<file path="config.mk">
export PLATFORM = ihp-sg13g2
export DESIGN_NAME = zero_run_decoder
export DESIGN_NICKNAME = d
export VERILOG_FILES = /design/src/rtl/zero_run_pkg.sv /design/src/rtl/zero_run_place.sv /design/src/rtl/zero_run_decoder.sv
export SDC_FILE = /design/constraint.sdc
export NUM_CORES = 1
export LEC_CHECK = 0
export ABC_AREA = 0
export BUFFER_PORTS_ARGS = -buffer_cell sg13g2_buf_2
export CORE_ASPECT_RATIO = 0.75
export CORE_MARGIN = 20
export CORE_UTILIZATION = 53
export DETAILED_ROUTE_END_ITERATION = 8
export GPL_ROUTABILITY_DRIVEN = 0
export GPL_TIMING_DRIVEN = 0
export PLACE_DENSITY = 0.75
export SETUP_SLACK_MARGIN = 0.3
export SLEW_MARGIN = 20
export SYNTH_ARGS = -nofsm -noshare
export SYNTH_HDL_FRONTEND = slang
export SYNTH_HIERARCHICAL = 1
export SYNTH_SLANG_ARGS = --single-unit
</file>
<file path="constraint.sdc">
create_clock -name clk -period 2.05 [get_ports clk]
set_input_delay 0.1025 -clock clk [delete_from_list [all_inputs] [get_ports clk]]
set_output_delay 0.1025 -clock clk [all_outputs]
set_load 0.05 [all_outputs]
</file>
<file path="src/rtl/zero_run_pkg.sv">
// Purpose: shared types and helpers for the zero-run token decoder.
// Latency: n/a (package only).
// Backpressure: n/a (package only).
package zero_run_pkg;

    // Widest word any instance is expected to rebuild; sizes the token struct.
    localparam int ZR_MAX_W  = 256;
    localparam int ZR_MAX_CW = $clog2(ZR_MAX_W) + 1;

    // Output stage occupancy: EMPTY_OUT holds nothing, FULL_OUT holds a word.
    localparam logic [0:0] ZR_EMPTY_OUT = 1'b0;
    localparam logic [0:0] ZR_FULL_OUT  = 1'b1;

    // Token count width: one more bit than a bit index so that a count equal
    // to the full word width is representable.
    function automatic int zr_cw(input int dw);
        return $clog2(dw) + 1;
    endfunction

    // Bit i of the one-hot for run end position s. Positions at or past the
    // word width produce no bit, so an exactly-full run sets nothing.
    function automatic logic zr_onehot(input int s, input int i, input int dw);
        return (i == s) && (s < dw);
    endfunction

    // One token: "count zeros, then a one"; last closes the current word.
    typedef struct packed {
        logic [ZR_MAX_CW-1:0] count;
        logic                 last;
    } zr_token_t;

endpackage

</file>
<file path="src/rtl/zero_run_place.sv">
// Purpose: places one zero-run token into the partial word (pure combinational).
// Latency: 0 cycles.
// Backpressure: none; the caller decides when the result is committed.
//
// Ports:
//   acc      - partial word built so far
//   pos      - next free bit position
//   count    - zero-run length of the incoming token
//   acc_next - partial word with this token's one-bit placed (if it fits)
//   pos_next - position after this token (meaningful only when !full)
//   trunc    - run ran past the MSB, bits were lost
//   full     - no free position remains after this token
module zero_run_place
    import zero_run_pkg::*;
#(
    parameter  int DATA_WIDTH = 32,
    localparam int CW         = zr_cw(DATA_WIDTH),
    localparam int PW         = $clog2(DATA_WIDTH)
) (
    input  logic [DATA_WIDTH-1:0] acc,
    input  logic [PW-1:0]         pos,
    input  logic [CW-1:0]         count,
    output logic [DATA_WIDTH-1:0] acc_next,
    output logic [PW-1:0]         pos_next,
    output logic                  trunc,
    output logic                  full
);

    localparam logic [CW:0] DW_S = (CW+1)'(DATA_WIDTH);

    // End-of-run position, one bit wider than the count so it never wraps.
    logic [CW:0] s;

    always_comb begin
        s        = (CW+1)'(pos) + (CW+1)'(count);
        trunc    = (s > DW_S);
        full     = ((s + (CW+1)'(1)) >= DW_S);
        // Only consumed when !full, i.e. s+1 < DATA_WIDTH, so the narrow
        // add cannot overflow in the cases that matter.
        pos_next = pos + count[PW-1:0] + PW'(1);
        for (int i = 0; i < DATA_WIDTH; i++) begin
            acc_next[i] = acc[i] | zr_onehot(int'(s), i, DATA_WIDTH);
        end
    end

endmodule

</file>
<file path="src/rtl/zero_run_decoder.sv">
// Purpose: rebuilds DATA_WIDTH-bit words, LSB first, from zero-run tokens.
// Latency: word registered on the edge that accepts its closing token.
// Backpressure: in_ready = !out_valid || out_ready; full rate when unstalled.
//
// Ports:
//   clk, resetn          - clock, asynchronous active-low reset
//   in_valid/in_ready    - token handshake; in_count = run length, in_last closes word
//   out_valid/out_ready  - word handshake; dout = word, out_trunc = bits lost past MSB
module zero_run_decoder
    import zero_run_pkg::*;
#(
    parameter  int DATA_WIDTH = 32,
    localparam int CW         = zr_cw(DATA_WIDTH)
) (
    input  logic                  clk,
    input  logic                  resetn,
    input  logic                  in_valid,
    output logic                  in_ready,
    input  logic [CW-1:0]         in_count,
    input  logic                  in_last,
    output logic                  out_valid,
    input  logic                  out_ready,
    output logic [DATA_WIDTH-1:0] dout,
    output logic                  out_trunc
);

    localparam int PW = $clog2(DATA_WIDTH);

    logic [DATA_WIDTH-1:0] acc;
    logic [PW-1:0]         pos;
    logic                  trunc_acc;
    logic [0:0]            out_state;

    logic [DATA_WIDTH-1:0] acc_next;
    logic [PW-1:0]         pos_next;
    logic                  tok_trunc;
    logic                  tok_full;
    logic                  accept;
    logic                  complete;

    zero_run_place #(
        .DATA_WIDTH (DATA_WIDTH)
    ) u_place (
        .acc      (acc),
        .pos      (pos),
        .count    (in_count),
        .acc_next (acc_next),
        .pos_next (pos_next),
        .trunc    (tok_trunc),
        .full     (tok_full)
    );

    assign out_valid = (out_state == ZR_FULL_OUT);
    // Only combinational input-to-output path in the block.
    assign in_ready  = !out_valid || out_ready;
    assign accept    = in_valid && in_ready;
    assign complete  = accept && (in_last || tok_full);

    // Accumulator: a completing token clears state on the same edge that
    // hands the finished word to the output register.
    always_ff @(posedge clk or negedge resetn) begin
        if (!resetn) begin
            acc       <= '0;
            pos       <= '0;
            trunc_acc <= 1'b0;
        end else if (accept) begin
            if (complete) begin
                acc       <= '0;
                pos       <= '0;
                trunc_acc <= 1'b0;
            end else begin
                acc       <= acc_next;
                pos       <= pos_next;
                trunc_acc <= trunc_acc | tok_trunc;
            end
        end
    end

    // Output stage. A completion can only happen while in_ready is high, so
    // a stalled word is never overwritten; completion during a drain reloads
    // the register and keeps FULL_OUT for back-to-back words.
    always_ff @(posedge clk or negedge resetn) begin
        if (!resetn) begin
            out_state <= ZR_EMPTY_OUT;
            dout      <= '0;
            out_trunc <= 1'b0;
        end else if (complete) begin
            out_state <= ZR_FULL_OUT;
            dout      <= acc_next;
            out_trunc <= trunc_acc | tok_trunc;
        end else if (out_valid && out_ready) begin
            out_state <= ZR_EMPTY_OUT;
        end
    end

endmodule

</file>
==> results of run 1 <==
==> placed cells by master, fill, tap and decap left out, types with 3 or more instances in the layout <==
cell type / count
buf_16: 12
nand2b_1: 3
dfrbpq_1: 69
or2_1: 4
buf_4: 5
and2_1: 4
nor2_1: 12
nor2b_2: 5
a21o_1: 32
dfrbpq_2: 3
xnor2_1: 8
mux2_1: 35
a21oi_1: 4
nor3_1: 3
buf_2: 50
nand3b_1: 3
inv_1: 50
a22oi_1: 3
nand3_1: 3
buf_8: 23
buf_1: 65
nor2_2: 4
o21ai_1: 42
nand4_1: 37
nand2_1: 6
xor2_1: 3
a221oi_1: 4
==> worst paths after layout <==
check | start | endpoint | cells after the start
worst max-delay path | pos[0] | acc[6] | 14
worst min-delay path | in_valid | acc[20] | 4
worst max register to register | pos[0] | acc[6] | 14
worst min register to register | acc[24] | acc[24] | 2
max in group asynchronous | resetn | acc[16] | 4
min in group asynchronous | resetn | out_trunc | 2
==> cell families after synthesis <==
kind of cell | Yosys count | synth area share (%)
simple gates | 97 | 14.0
xor+xnor | 11 | 2.35
compound gates | 88 | 14.1
mux | 35 | 9.33
buf+inv | 65 | 8.40
flops | 72 | 51.8
==> through the flow <==
stage / std cells / setup WS [ps] / setup TNS, ps / instance area (um^2)
after floorplan: 368 / 354 / 0 / 6810
after global placement: 413 / 27.0 / 0 / 7220
after detailed placement: 446 / -258 / -9860 / 7460
after CTS: 494 / 296 / 0 / 8270
after global routing: 508 / 191 / 0 / 8660
final: 508 / 267 / 0 / 8660
==> metal layers <==
layer   vias to the layer above  GRT usage, %  wire [um]
Metal5                        -             0         58
Metal4                       11         0.210        790
Metal3                      141          14.8       7320
Metal2                     1603          19.0       7320
Metal1                     1631             -          -
==> power breakdown <==
group          internal [mW]  switching (mW)  total (mW)
clock network          0.600           0.401        1.00
registers               2.00          0.0263        2.02
logic                  0.317           0.391       0.708
==> timing repair <==
action / CTS / global route
gates resized for setup: 39 / 19
pin swaps: 17 / 34
setup buffers: 23 / 14
hold buffers: 0 / 0
setup endpoints to repair: 72 / 67
==> layout make-up <==
class / count / share of cell area (%)
clock buffers: 17 / 4.53
inverters: 42 / 2.64
multi-input cells: 231 / 32.0
repair buffers: 115 / 14.5
clock inverters: 8 / 0.503
plain buffers: 23 / 5.01
flip-flops and latches: 72 / 40.8
==> state kept, by name (all words and copies together) (netlist names) <==
register / cells
pos: 5
out_trunc: 1
acc: 32
dout: 32
out_valid: 1
trunc_acc: 1
==> worst min-delay path: stages <==
cell	delay, ps
buf_2	70
buf_1	100
nand4_1	70
o21ai_1	40
==> flow_results.xml, run 1 <==
<?xml version="1.0" encoding="UTF-8"?>
<metrics>
  <group name="critical_path">
    <metric name="worst_ep_required" unit="ps">2240</metric>
    <metric name="critPathSlowestCell" unit="">dfrbpq_2</metric>
    <metric name="worst_path_largest_cell_delay" unit="ps">190</metric>
    <metric name="worstSetupStartpointType" unit="">register</metric>
    <metric name="cp_num_buf_inv" unit="">5</metric>
    <metric name="critical_path_arrival" unit="ps">1980</metric>
    <metric name="crit_fanout" unit="">8</metric>
    <metric name="timing.reg2reg.setup_slack" unit="ps">270</metric>
    <metric name="critical_path.cell_chain" unit="">a22oi_1 &gt; buf_2 &gt; nor4_2 &gt; a21o_1 &gt; a21o_2 &gt; a221oi_1 &gt; o21ai_1 &gt; nor2_1 &gt; buf_2 &gt; buf_8 &gt; buf_8 &gt; buf_16 &gt; nand4_1 &gt; o21ai_1</metric>
    <metric name="worst_path_dominant_cell_family" unit="">compound AO/OA/AOI/OAI gates</metric>
    <metric name="critPathCaptureType" unit="">register</metric>
    <metric name="critical_path_class" unit="">reg -&gt; reg</metric>
  </group>
  <group name="die">
    <metric name="floorplan.core_area" unit="um^2">12300</metric>
    <metric name="floorplan.rows" unit="">25</metric>
    <metric name="die-width" unit="um">171</metric>
    <metric name="initial_core_util" unit="%">55.2</metric>
    <metric name="tapCellCount" unit="">0</metric>
    <metric name="boundaryPins" unit="">46</metric>
    <metric name="die_area" unit="um^2">23600</metric>
    <metric name="die-height" unit="um">138</metric>
  </group>
  <group name="sta">
    <metric name="final_hold_violations" unit="">0</metric>
    <metric name="clock.fmax" unit="MHz">561</metric>
    <metric name="grt_setup_unrepaired" unit="">true</metric>
    <metric name="timing_worst_slew_pin_value" unit="ps">305</metric>
    <metric name="timing.final.crit_period" unit="ps">1780</metric>
    <metric name="setup_violations" unit="">0</metric>
    <metric name="whs" unit="ps">90.6</metric>
    <metric name="layout_worst_path_cycle_share" unit="%">87.0</metric>
    <metric name="drv_fanout" unit="">1</metric>
    <metric name="slew_headroom" unit="%">87.9</metric>
    <metric name="clock_skew" unit="ps">5.49</metric>
    <metric name="final-max-slew-violation-count" unit="">0</metric>
  </group>
  <group name="hold_path">
    <metric name="holdCritPathClass" unit="">in -&gt; reg</metric>
  </group>
  <group name="logic_synthesis">
    <metric name="synth_seq_area_share" unit="%">51.8</metric>
    <metric name="synthDominantAreaCellType" unit="">dfrbpq_1</metric>
    <metric name="count_of_synthesis_stage_warnings_from_yosys" unit="">4</metric>
    <metric name="mean_instance_size_in_the_synthesized_netlist" unit="um^2">18.5</metric>
    <metric name="synth.ff_latch_count" unit="">72</metric>
    <metric name="synthCells" unit="">368</metric>
    <metric name="synth.cell_area" unit="um^2">6810</metric>
    <metric name="synth.top_cells.by_count" unit="">dfrbpq_1, inv_1, o21ai_1</metric>
    <metric name="synth_top_area_share" unit="%">51.8</metric>
    <metric name="synth.lib_cells_used.distinct" unit="">34</metric>
    <metric name="synthMostInstantiatedCell" unit="">dfrbpq_1</metric>
    <metric name="synth_fp_nets" unit="">379</metric>
    <metric name="ys_dominant_reg_cell" unit="">dfrbpq_1</metric>
    <metric name="yosys-top-cells-area" unit="">dfrbpq_1, mux2_1, a21o_1</metric>
  </group>
  <group name="drt">
    <metric name="dr.first_iter.drc_count" unit="">283</metric>
    <metric name="wirelength" unit="um">15500</metric>
    <metric name="via_count" unit="">3386</metric>
    <metric name="routedWlPerCell" unit="um">30.5</metric>
    <metric name="route.detailed.drc" unit="">0</metric>
    <metric name="dr_pass1_iterations" unit="">4</metric>
    <metric name="antenna_violating_nets_remaining" unit="">0</metric>
    <metric name="route.detailed.vias_per_inst" unit="">6.67</metric>
  </group>
  <group name="clocking">
    <metric name="clock_latency" unit="ps">330</metric>
    <metric name="clock_tree_from_tritoncts" unit="">done</metric>
    <metric name="clkSlewWorstSetupHoldPaths" unit="ps">40</metric>
    <metric name="cts_sinks" unit="">72</metric>
    <metric name="numCtsBuffers" unit="">17</metric>
    <metric name="cts_max_path_buffers" unit="">2</metric>
    <metric name="cts-root-buf" unit="">buf_4</metric>
    <metric name="clock_tree.htree_level_count" unit="">4</metric>
  </group>
  <group name="pwr">
    <metric name="vdd_ir_drop_max" unit="mV">3.57</metric>
    <metric name="cellPowerDensity" unit="nW/um^2">431</metric>
    <metric name="power.leakage" unit="nW">304</metric>
    <metric name="totalPowerFinal" unit="mW">3.73</metric>
  </group>
  <group name="final_layout">
    <metric name="nets" unit="">513</metric>
    <metric name="proportion_of_layout_cells_with_a_drive_suffix_above_1" unit="%">22.0</metric>
    <metric name="ff_latch_area" unit="um^2">3530</metric>
    <metric name="util_after_layout" unit="%">70.2</metric>
    <metric name="areaGrowthSynthToFinish" unit="%">27.2</metric>
    <metric name="n_antenna_cell" unit="">0</metric>
    <metric name="multi_input_comb_area" unit="um^2">2770</metric>
    <metric name="fillers" unit="">522</metric>
  </group>
  <group name="placed_design">
    <metric name="place.port_buffers" unit="">45</metric>
    <metric name="hpwlAfterDp" unit="um">10400</metric>
  </group>
  <group name="grt">
    <metric name="grt_start_max_net_pins" unit="">17</metric>
    <metric name="grtUsageTotal" unit="%">8.38</metric>
    <metric name="grt_first_pass_wirelength" unit="um">22400</metric>
    <metric name="grt_pass1_vias" unit="">3409</metric>
    <metric name="grt_antenna_before_repair" unit="">0</metric>
    <metric name="overflow" unit="">0</metric>
  </group>
  <group name="run_status">
    <metric name="outcome" unit="">complete, but fails checks</metric>
    <metric name="failed_checks" unit="">fanout limit</metric>
  </group>
  <group name="flow_run">
    <metric name="drv_cap" unit="">0</metric>
  </group>
</metrics>
No activity file was read; power rests on OpenSTA's default activity.
==> run 2: changes to the inputs <==
Settings changed: ABC_AREA 0 to 1, CORE_MARGIN 20 to default.
==> flow_results.xml, run 2 <==
<?xml version="1.0" encoding="UTF-8"?>
<metrics>
  <group name="run_status">
    <metric name="outcome" unit="">complete, but fails checks</metric>
    <metric name="failed_checks" unit="">fanout limit</metric>
  </group>
  <group name="final_layout">
    <metric name="layout.cells.most_common" unit="">nand2_1</metric>
    <metric name="n_antenna_cell" unit="">0</metric>
    <metric name="biggestRegsByFlops" unit="">acc (32), dout (32), pos (5)</metric>
    <metric name="proportion_of_layout_cells_with_a_drive_suffix_above_1" unit="%">37.7</metric>
    <metric name="layout.cells.most_common_list" unit="">nand2_1, nand2_2, dfrbpq_1</metric>
    <metric name="util_after_layout" unit="%">69.7</metric>
    <metric name="nets" unit="">623</metric>
    <metric name="areaGrowthSynthToFinish" unit="%">27.1</metric>
  </group>
  <group name="drt">
    <metric name="via_count" unit="">3628</metric>
    <metric name="dr_pass1_iterations" unit="">4</metric>
    <metric name="antenna_violating_nets_remaining" unit="">0</metric>
    <metric name="route.detailed.drc" unit="">0</metric>
    <metric name="wirelength" unit="um">15400</metric>
    <metric name="dr.first_iter.drc_count" unit="">251</metric>
    <metric name="route.detailed.vias_per_inst" unit="">5.87</metric>
    <metric name="routedWlPerCell" unit="um">25.0</metric>
  </group>
  <group name="critical_path">
    <metric name="crit_fanout" unit="">4</metric>
    <metric name="critPathCaptureType" unit="">register</metric>
    <metric name="worst_path_dominant_cell_family" unit="">buffers and inverters</metric>
    <metric name="crit_path_top_cell_by_count" unit="">buf_1</metric>
    <metric name="timing.reg2reg.setup_slack" unit="ps">310</metric>
    <metric name="worst_path_largest_cell_delay" unit="ps">200</metric>
    <metric name="critical_path.cell_chain" unit="">xnor2_1 &gt; buf_2 &gt; nor2_2 &gt; buf_1 &gt; buf_1 &gt; buf_1 &gt; buf_1 &gt; buf_1 &gt; buf_1 &gt; buf_1 &gt; buf_1 &gt; buf_1 &gt; buf_1 &gt; inv_1 &gt; o21ai_1 &gt; xnor2_1 &gt; nand2_1 &gt; o21ai_1</metric>
    <metric name="critical_path.reg2reg.startpoint" unit="">pos[2]</metric>
    <metric name="critPathSlowestCell" unit="">dfrbpq_2</metric>
    <metric name="critical_path_depth" unit="">18</metric>
    <metric name="critical_path_class" unit="">reg -&gt; reg</metric>
    <metric name="worstRegToRegCells" unit="">18</metric>
    <metric name="worst_setup_path_startpoint" unit="">pos[2]</metric>
    <metric name="critical_path_arrival" unit="ps">1940</metric>
    <metric name="worst_ep_required" unit="ps">2260</metric>
    <metric name="cp_num_buf_inv" unit="">12</metric>
    <metric name="worstSetupStartpointType" unit="">register</metric>
  </group>
  <group name="pwr">
    <metric name="totalPowerFinal" unit="mW">3.86</metric>
    <metric name="power.leakage" unit="nW">330</metric>
    <metric name="seqPwrFrac" unit="%">53.1</metric>
    <metric name="share_clk_of_total_power" unit="%">26.0</metric>
    <metric name="p_sw_share" unit="%">23.7</metric>
    <metric name="internal-power" unit="mW">2.94</metric>
    <metric name="cellPowerDensity" unit="nW/um^2">418</metric>
    <metric name="power.share.combinational" unit="%">20.9</metric>
    <metric name="switchingPower" unit="uW">914</metric>
    <metric name="vdd_ir_drop_max" unit="mV">10.7</metric>
  </group>
  <group name="grt">
    <metric name="grt_pass1_vias" unit="">3619</metric>
    <metric name="overflow" unit="">0</metric>
    <metric name="grtUsageTotal" unit="%">9.04</metric>
    <metric name="grt_start_max_net_pins" unit="">17</metric>
    <metric name="grt_antenna_before_repair" unit="">0</metric>
    <metric name="grt_first_pass_wirelength" unit="um">23400</metric>
  </group>
  <group name="sta">
    <metric name="clock.fmax" unit="MHz">576</metric>
    <metric name="layout_worst_path_cycle_share" unit="%">84.6</metric>
    <metric name="final-max-slew-violation-count" unit="">0</metric>
    <metric name="slew_headroom" unit="%">88.9</metric>
    <metric name="drv_fanout" unit="">1</metric>
    <metric name="setup_violations" unit="">0</metric>
    <metric name="clock_skew" unit="ps">5.18</metric>
    <metric name="grt_setup_unrepaired" unit="">true</metric>
    <metric name="timing.final.crit_period" unit="ps">1740</metric>
    <metric name="timing_worst_slew_pin_value" unit="ps">278</metric>
    <metric name="final_hold_violations" unit="">0</metric>
  </group>
  <group name="logic_synthesis">
    <metric name="synth_fp_nets" unit="">478</metric>
    <metric name="ys_dominant_reg_cell" unit="">dfrbpq_1</metric>
    <metric name="synth.lib_cells_used.distinct" unit="">25</metric>
    <metric name="synth_seq_area_share" unit="%">48.5</metric>
    <metric name="synth.ff_latch_count" unit="">72</metric>
    <metric name="yosys-top-cells-area" unit="">dfrbpq_1, nand2_1, nand2_2</metric>
    <metric name="synthDominantAreaCellType" unit="">dfrbpq_1</metric>
    <metric name="synthCells" unit="">467</metric>
    <metric name="mean_instance_size_in_the_synthesized_netlist" unit="um^2">15.6</metric>
    <metric name="synthMostInstantiatedCell" unit="">nand2_1</metric>
    <metric name="synth.cell_area" unit="um^2">7270</metric>
    <metric name="synth.top_cells.by_count" unit="">nand2_1, dfrbpq_1, nand2_2</metric>
    <metric name="count_of_synthesis_stage_warnings_from_yosys" unit="">4</metric>
    <metric name="synth_top_area_share" unit="%">48.5</metric>
  </group>
  <group name="hold_path">
    <metric name="hp-start" unit="">in_valid</metric>
    <metric name="timing.hold.worst_path_depth" unit="">5</metric>
    <metric name="holdCritPathClass" unit="">in -&gt; reg</metric>
  </group>
  <group name="clocking">
    <metric name="cts_max_path_buffers" unit="">2</metric>
    <metric name="cts-root-buf" unit="">buf_4</metric>
    <metric name="cts_sinks" unit="">72</metric>
    <metric name="clkSlewWorstSetupHoldPaths" unit="ps">40</metric>
    <metric name="clock_latency" unit="ps">340</metric>
    <metric name="clock_tree.htree_level_count" unit="">4</metric>
    <metric name="numCtsBuffers" unit="">17</metric>
    <metric name="clock_tree_from_tritoncts" unit="">done</metric>
  </group>
  <group name="die">
    <metric name="initial_core_util" unit="%">54.8</metric>
    <metric name="die_area" unit="um^2">23200</metric>
    <metric name="floorplan.rows" unit="">26</metric>
    <metric name="die-height" unit="um">136</metric>
    <metric name="boundaryPins" unit="">46</metric>
    <metric name="tapCellCount" unit="">0</metric>
    <metric name="die-width" unit="um">170</metric>
    <metric name="floorplan.core_area" unit="um^2">13300</metric>
  </group>
  <group name="placed_design">
    <metric name="place.port_buffers" unit="">45</metric>
    <metric name="hpwlAfterDp" unit="um">11300</metric>
  </group>
  <group name="flow_run">
    <metric name="drv_cap" unit="">0</metric>
  </group>
</metrics>
-- run 2: through the flow --
stage	cell area, um^2	cells	TNS (ps)	setup WS, ps	hold WS [ps]
4_1_cts	8560	585	0	299	37.2
3_3_place_gp	7680	512	0	256	274
6_report	9240	618	0	315	41.8
3_5_place_dp	7940	548	-1570	-128	278
2_1_floorplan	7270	467	0	482	200
5_1_grt	9240	618	0	187	40.6
-- run 2: worst paths after layout --
check	to
setup / recovery	pos[4]
hold / removal	dout[1]
hold reg to reg	dout[25]
min in group asynchronous	acc[31]
setup reg to reg	pos[4]
max in group asynchronous	dout[15]
-- run 2: worst register-to-register path, stage by stage (launching register included) --
cell,delay [ps]
dfrbpq_2,200
xnor2_1,120
buf_2,100
nor2_2,70
buf_1,80
buf_1,70
buf_1,70
buf_1,70
buf_1,60
buf_1,60
buf_1,70
buf_1,70
buf_1,70
buf_1,60
inv_1,40
o21ai_1,120
xnor2_1,110
nand2_1,70
o21ai_1,80
-- run 2: power groups by stage --
stage | combinational [mW] | sequential, mW | clock [mW]
floorplan | 0.353 | 2.15 | 0
global placement | 0.589 | 2.07 | 0
detailed placement | 0.627 | 2.07 | 0
CTS | 0.663 | 2.05 | 1.01
global route | 0.864 | 2.06 | 1.08
finish | 0.806 | 2.05 | 1.00
-- run 2: per-layer routing --
metal	GRT usage (%)	vias to the layer above	wire, um
Metal2	21.9	1675	7800
Metal3	14.9	120	6960
Metal1	-	1833	-
Metal5	0	-	0
Metal4	0.142	0	685
-- run 2: cells by family (layout without fill, tap and decap cells) --
family / after synthesis / after routing / share of synthesized area [%]
and+or+nand+nor: 302 / 302 / 36.6
DFF: 72 / 72 / 48.5
AOI/OAI and AO/OA: 44 / 44 / 5.57
buffers and inverters: 41 / 192 / 7.74
xor gates and xnor gates: 8 / 8 / 1.60
-- run 2: timing repair --
action                                  CTS  global route
endpoints found under the setup margin   67            67
resized for setup                        23            68
setup buffers                            11            33
endpoints found under the hold margin     1             0
hold buffers                              1             0
pin swaps                                 5            15
-- run 2: final cells by class --
class                   instances  area [um^2]
inverters                      17          103
multi-input cells             354         3350
fillers                       590         4020
clock inverters                 8         43.5
plain buffers                  24          519
clock buffers                  17          392
repair buffers                126         1300
flip-flops and latches         72         3530
==> run 3: changes to the inputs <==
Settings changed: ABC_AREA 1 to 0, PLACE_DENSITY 0.75 to 0.78.
Clock period 2.05 ns to 1.4 ns, I/O delays scaled along.
==> flow_results.xml, run 3 (synthesis gave the netlist of run 1 again) <==
<?xml version="1.0" encoding="UTF-8"?>
<metrics>
  <group name="grt">
    <metric name="overflow" unit="">0</metric>
    <metric name="grt_antenna_before_repair" unit="">0</metric>
    <metric name="grt_pass1_vias" unit="">3453</metric>
    <metric name="grt_start_max_net_pins" unit="">17</metric>
    <metric name="grtUsageTotal" unit="%">9.42</metric>
    <metric name="grt_first_pass_wirelength" unit="um">23400</metric>
  </group>
  <group name="hold_path">
    <metric name="holdCritPathClass" unit="">in -&gt; reg</metric>
    <metric name="worstHoldEndpoint" unit="">pos[4]</metric>
    <metric name="hp-start" unit="">in_valid</metric>
    <metric name="timing.hold.worst_path_depth" unit="">4</metric>
  </group>
  <group name="sta">
    <metric name="grt_setup_unrepaired" unit="">true</metric>
    <metric name="whs" unit="ps">38.1</metric>
    <metric name="final-max-slew-violation-count" unit="">0</metric>
    <metric name="setup_total_negative_slack" unit="ps">-18410</metric>
    <metric name="clock_skew" unit="ps">4.64</metric>
    <metric name="timing.final.crit_period" unit="ps">1710</metric>
    <metric name="final_hold_violations" unit="">0</metric>
    <metric name="drv_fanout" unit="">1</metric>
    <metric name="slew_headroom" unit="%">87.9</metric>
    <metric name="clock.fmax" unit="MHz">584</metric>
    <metric name="timing_worst_slew_pin_value" unit="ps">305</metric>
    <metric name="layout_worst_path_cycle_share" unit="%">122</metric>
    <metric name="post-route-worst-setup-slack" unit="ps">-313</metric>
    <metric name="setup_violations" unit="">72</metric>
  </group>
  <group name="final_layout">
    <metric name="ff_latch_area" unit="um^2">3530</metric>
    <metric name="n_antenna_cell" unit="">0</metric>
    <metric name="layout.cells.most_common" unit="">buf_1</metric>
    <metric name="design_area" unit="um^2">8900</metric>
    <metric name="fillers" unit="">542</metric>
    <metric name="biggestRegsByFlops" unit="">acc (32), dout (32), pos (5)</metric>
    <metric name="proportion_of_layout_cells_with_a_drive_suffix_above_1" unit="%">23.9</metric>
    <metric name="areaGrowthSynthToFinish" unit="%">30.7</metric>
    <metric name="multi_input_comb_area" unit="um^2">2780</metric>
    <metric name="nets" unit="">525</metric>
    <metric name="layout.cells.most_common_list" unit="">buf_1, dfrbpq_1, buf_2</metric>
  </group>
  <group name="drt">
    <metric name="routedWlPerCell" unit="um">29.2</metric>
    <metric name="via_count" unit="">3425</metric>
    <metric name="route.detailed.drc" unit="">0</metric>
    <metric name="antenna_violating_nets_remaining" unit="">0</metric>
    <metric name="route.detailed.vias_per_inst" unit="">6.50</metric>
    <metric name="wirelength" unit="um">15400</metric>
    <metric name="dr_pass1_iterations" unit="">4</metric>
    <metric name="dr.first_iter.drc_count" unit="">275</metric>
  </group>
  <group name="pwr">
    <metric name="seqPwrFrac" unit="%">53.0</metric>
    <metric name="power.share.combinational" unit="%">19.4</metric>
    <metric name="power.leakage" unit="nW">288</metric>
    <metric name="share_clk_of_total_power" unit="%">27.7</metric>
    <metric name="switchingPower" unit="mW">1.23</metric>
    <metric name="vdd_ir_drop_max" unit="mV">5.07</metric>
    <metric name="internal-power" unit="mW">4.36</metric>
    <metric name="totalPowerFinal" unit="mW">5.59</metric>
    <metric name="cellPowerDensity" unit="nW/um^2">628</metric>
    <metric name="p_sw_share" unit="%">22.0</metric>
  </group>
  <group name="clocking">
    <metric name="clock_latency" unit="ps">330</metric>
    <metric name="clkSlewWorstSetupHoldPaths" unit="ps">40</metric>
    <metric name="cts_max_path_buffers" unit="">2</metric>
    <metric name="cts-root-buf" unit="">buf_4</metric>
    <metric name="clock_tree_from_tritoncts" unit="">done</metric>
    <metric name="clock_tree.htree_level_count" unit="">4</metric>
    <metric name="post_cts_hold_buffer_count" unit="">0</metric>
    <metric name="numCtsBuffers" unit="">17</metric>
    <metric name="cts_sinks" unit="">72</metric>
  </group>
  <group name="run_status">
    <metric name="outcome" unit="">complete, but fails checks</metric>
    <metric name="failed_checks" unit="">fanout limit, setup timing</metric>
  </group>
  <group name="critical_path">
    <metric name="critPathCaptureType" unit="">register</metric>
    <metric name="timing.reg2reg.setup_slack" unit="ps">-310</metric>
    <metric name="worstRegToRegCells" unit="">13</metric>
    <metric name="critical_path_arrival" unit="ps">1900</metric>
    <metric name="crit_fanout" unit="">8</metric>
    <metric name="worstSetupStartpointType" unit="">register</metric>
    <metric name="r2r-end" unit="">acc[26]</metric>
    <metric name="critical_path.reg2reg.startpoint" unit="">pos[1]</metric>
    <metric name="critical_path_class" unit="">reg -&gt; reg</metric>
    <metric name="worst_ep_required" unit="ps">1590</metric>
  </group>
  <group name="die">
    <metric name="floorplan.core_area" unit="um^2">12300</metric>
    <metric name="die-width" unit="um">166</metric>
    <metric name="tapCellCount" unit="">0</metric>
    <metric name="die_area" unit="um^2">22100</metric>
    <metric name="floorplan.rows" unit="">25</metric>
    <metric name="boundaryPins" unit="">46</metric>
    <metric name="initial_core_util" unit="%">55.2</metric>
    <metric name="die-height" unit="um">133</metric>
  </group>
  <group name="placed_design">
    <metric name="dpl_worst_slack" unit="ps">-838</metric>
    <metric name="hpwlAfterDp" unit="um">10400</metric>
    <metric name="place.port_buffers" unit="">45</metric>
    <metric name="dpl-instance-area" unit="um^2">7520</metric>
  </group>
  <group name="flow_run">
    <metric name="drv_cap" unit="">0</metric>
  </group>
</metrics>
run 3: changes by cell type in the layout (fill, tap and decap cells not counted), sizes merged, moves of 4 or more:
cell,before,now
and2,0,4
nand4,0,37
nor4,0,4
a21o,0,33
buf,166,174
a221oi,0,4
nor2,21,16
nand2,199,8
nand2b,33,5
nand3,39,3
inv,25,50
mux2,0,35
run 3: how the worst max path moves through the flow:
stage | start | endpoint
floorplan | pos[3] | dout[10]
global placement | pos[3] | dout[30]
detailed placement | pos[3] | acc[26]
CTS | pos[1] | acc[26]
global route | pos[2] | acc[23]
finish | pos[1] | acc[26]
run 3: area by class of cell:
| class | instances | share of cell area [%] |
|---|---|---|
| multi-input combinational | 231 | 31.2 |
| inverter | 42 | 2.57 |
| clock inverter | 8 | 0.489 |
| sequential | 72 | 39.7 |
| buffer | 23 | 4.79 |
| clock buffer | 24 | 4.98 |
| timing repair buffer | 127 | 16.2 |
run 3: worst max-delay path, cell delays in order, from the launching register on:
cell	delay, ps
dfrbpq_2	200
a22oi_1	90
or2_1	150
xnor2_1	110
a21o_2	160
a221oi_1	140
o21ai_1	110
nor2_1	80
buf_4	130
buf_16	80
buf_16	60
buf_16	70
nand4_1	120
o21ai_1	80
run 3: routing by layer:
metal   wire length [um]  global-route usage, %  vias up
Metal1                 -                      -     1667
Metal4               853                      0        0
Metal2              7470                   23.5     1630
Metal3              7070                   15.3      128
Metal5                 0                      0        -
run 3: power by group through the flow:
stage | Combinational [mW] | Clock (mW) | Sequential, mW
4_1_cts | 0.990 | 1.55 | 2.96
5_1_grt | 1.15 | 1.64 | 2.97
6_report | 1.08 | 1.55 | 2.96
2_1_floorplan | 0.462 | 0 | 3.10
3_5_place_dp | 0.829 | 0 | 2.99
3_3_place_gp | 0.773 | 0 | 2.99
run 3: repair_timing:
| action | 4_1_cts | 5_1_grt |
|---|---|---|
| endpoints found under the setup margin | 72 | 72 |
| gates resized for setup | 55 | 13 |
| pin swaps | 21 | 20 |
| setup buffers | 27 | 21 |
| hold endpoints to repair | 0 | 0 |
run 3: stage by stage:
stage,util [%],std cells
finish,72.1,527
global route,72.1,527
CTS,69.8,506
detailed placement,60.9,447
global placement,58.9,413
floorplan,-,368
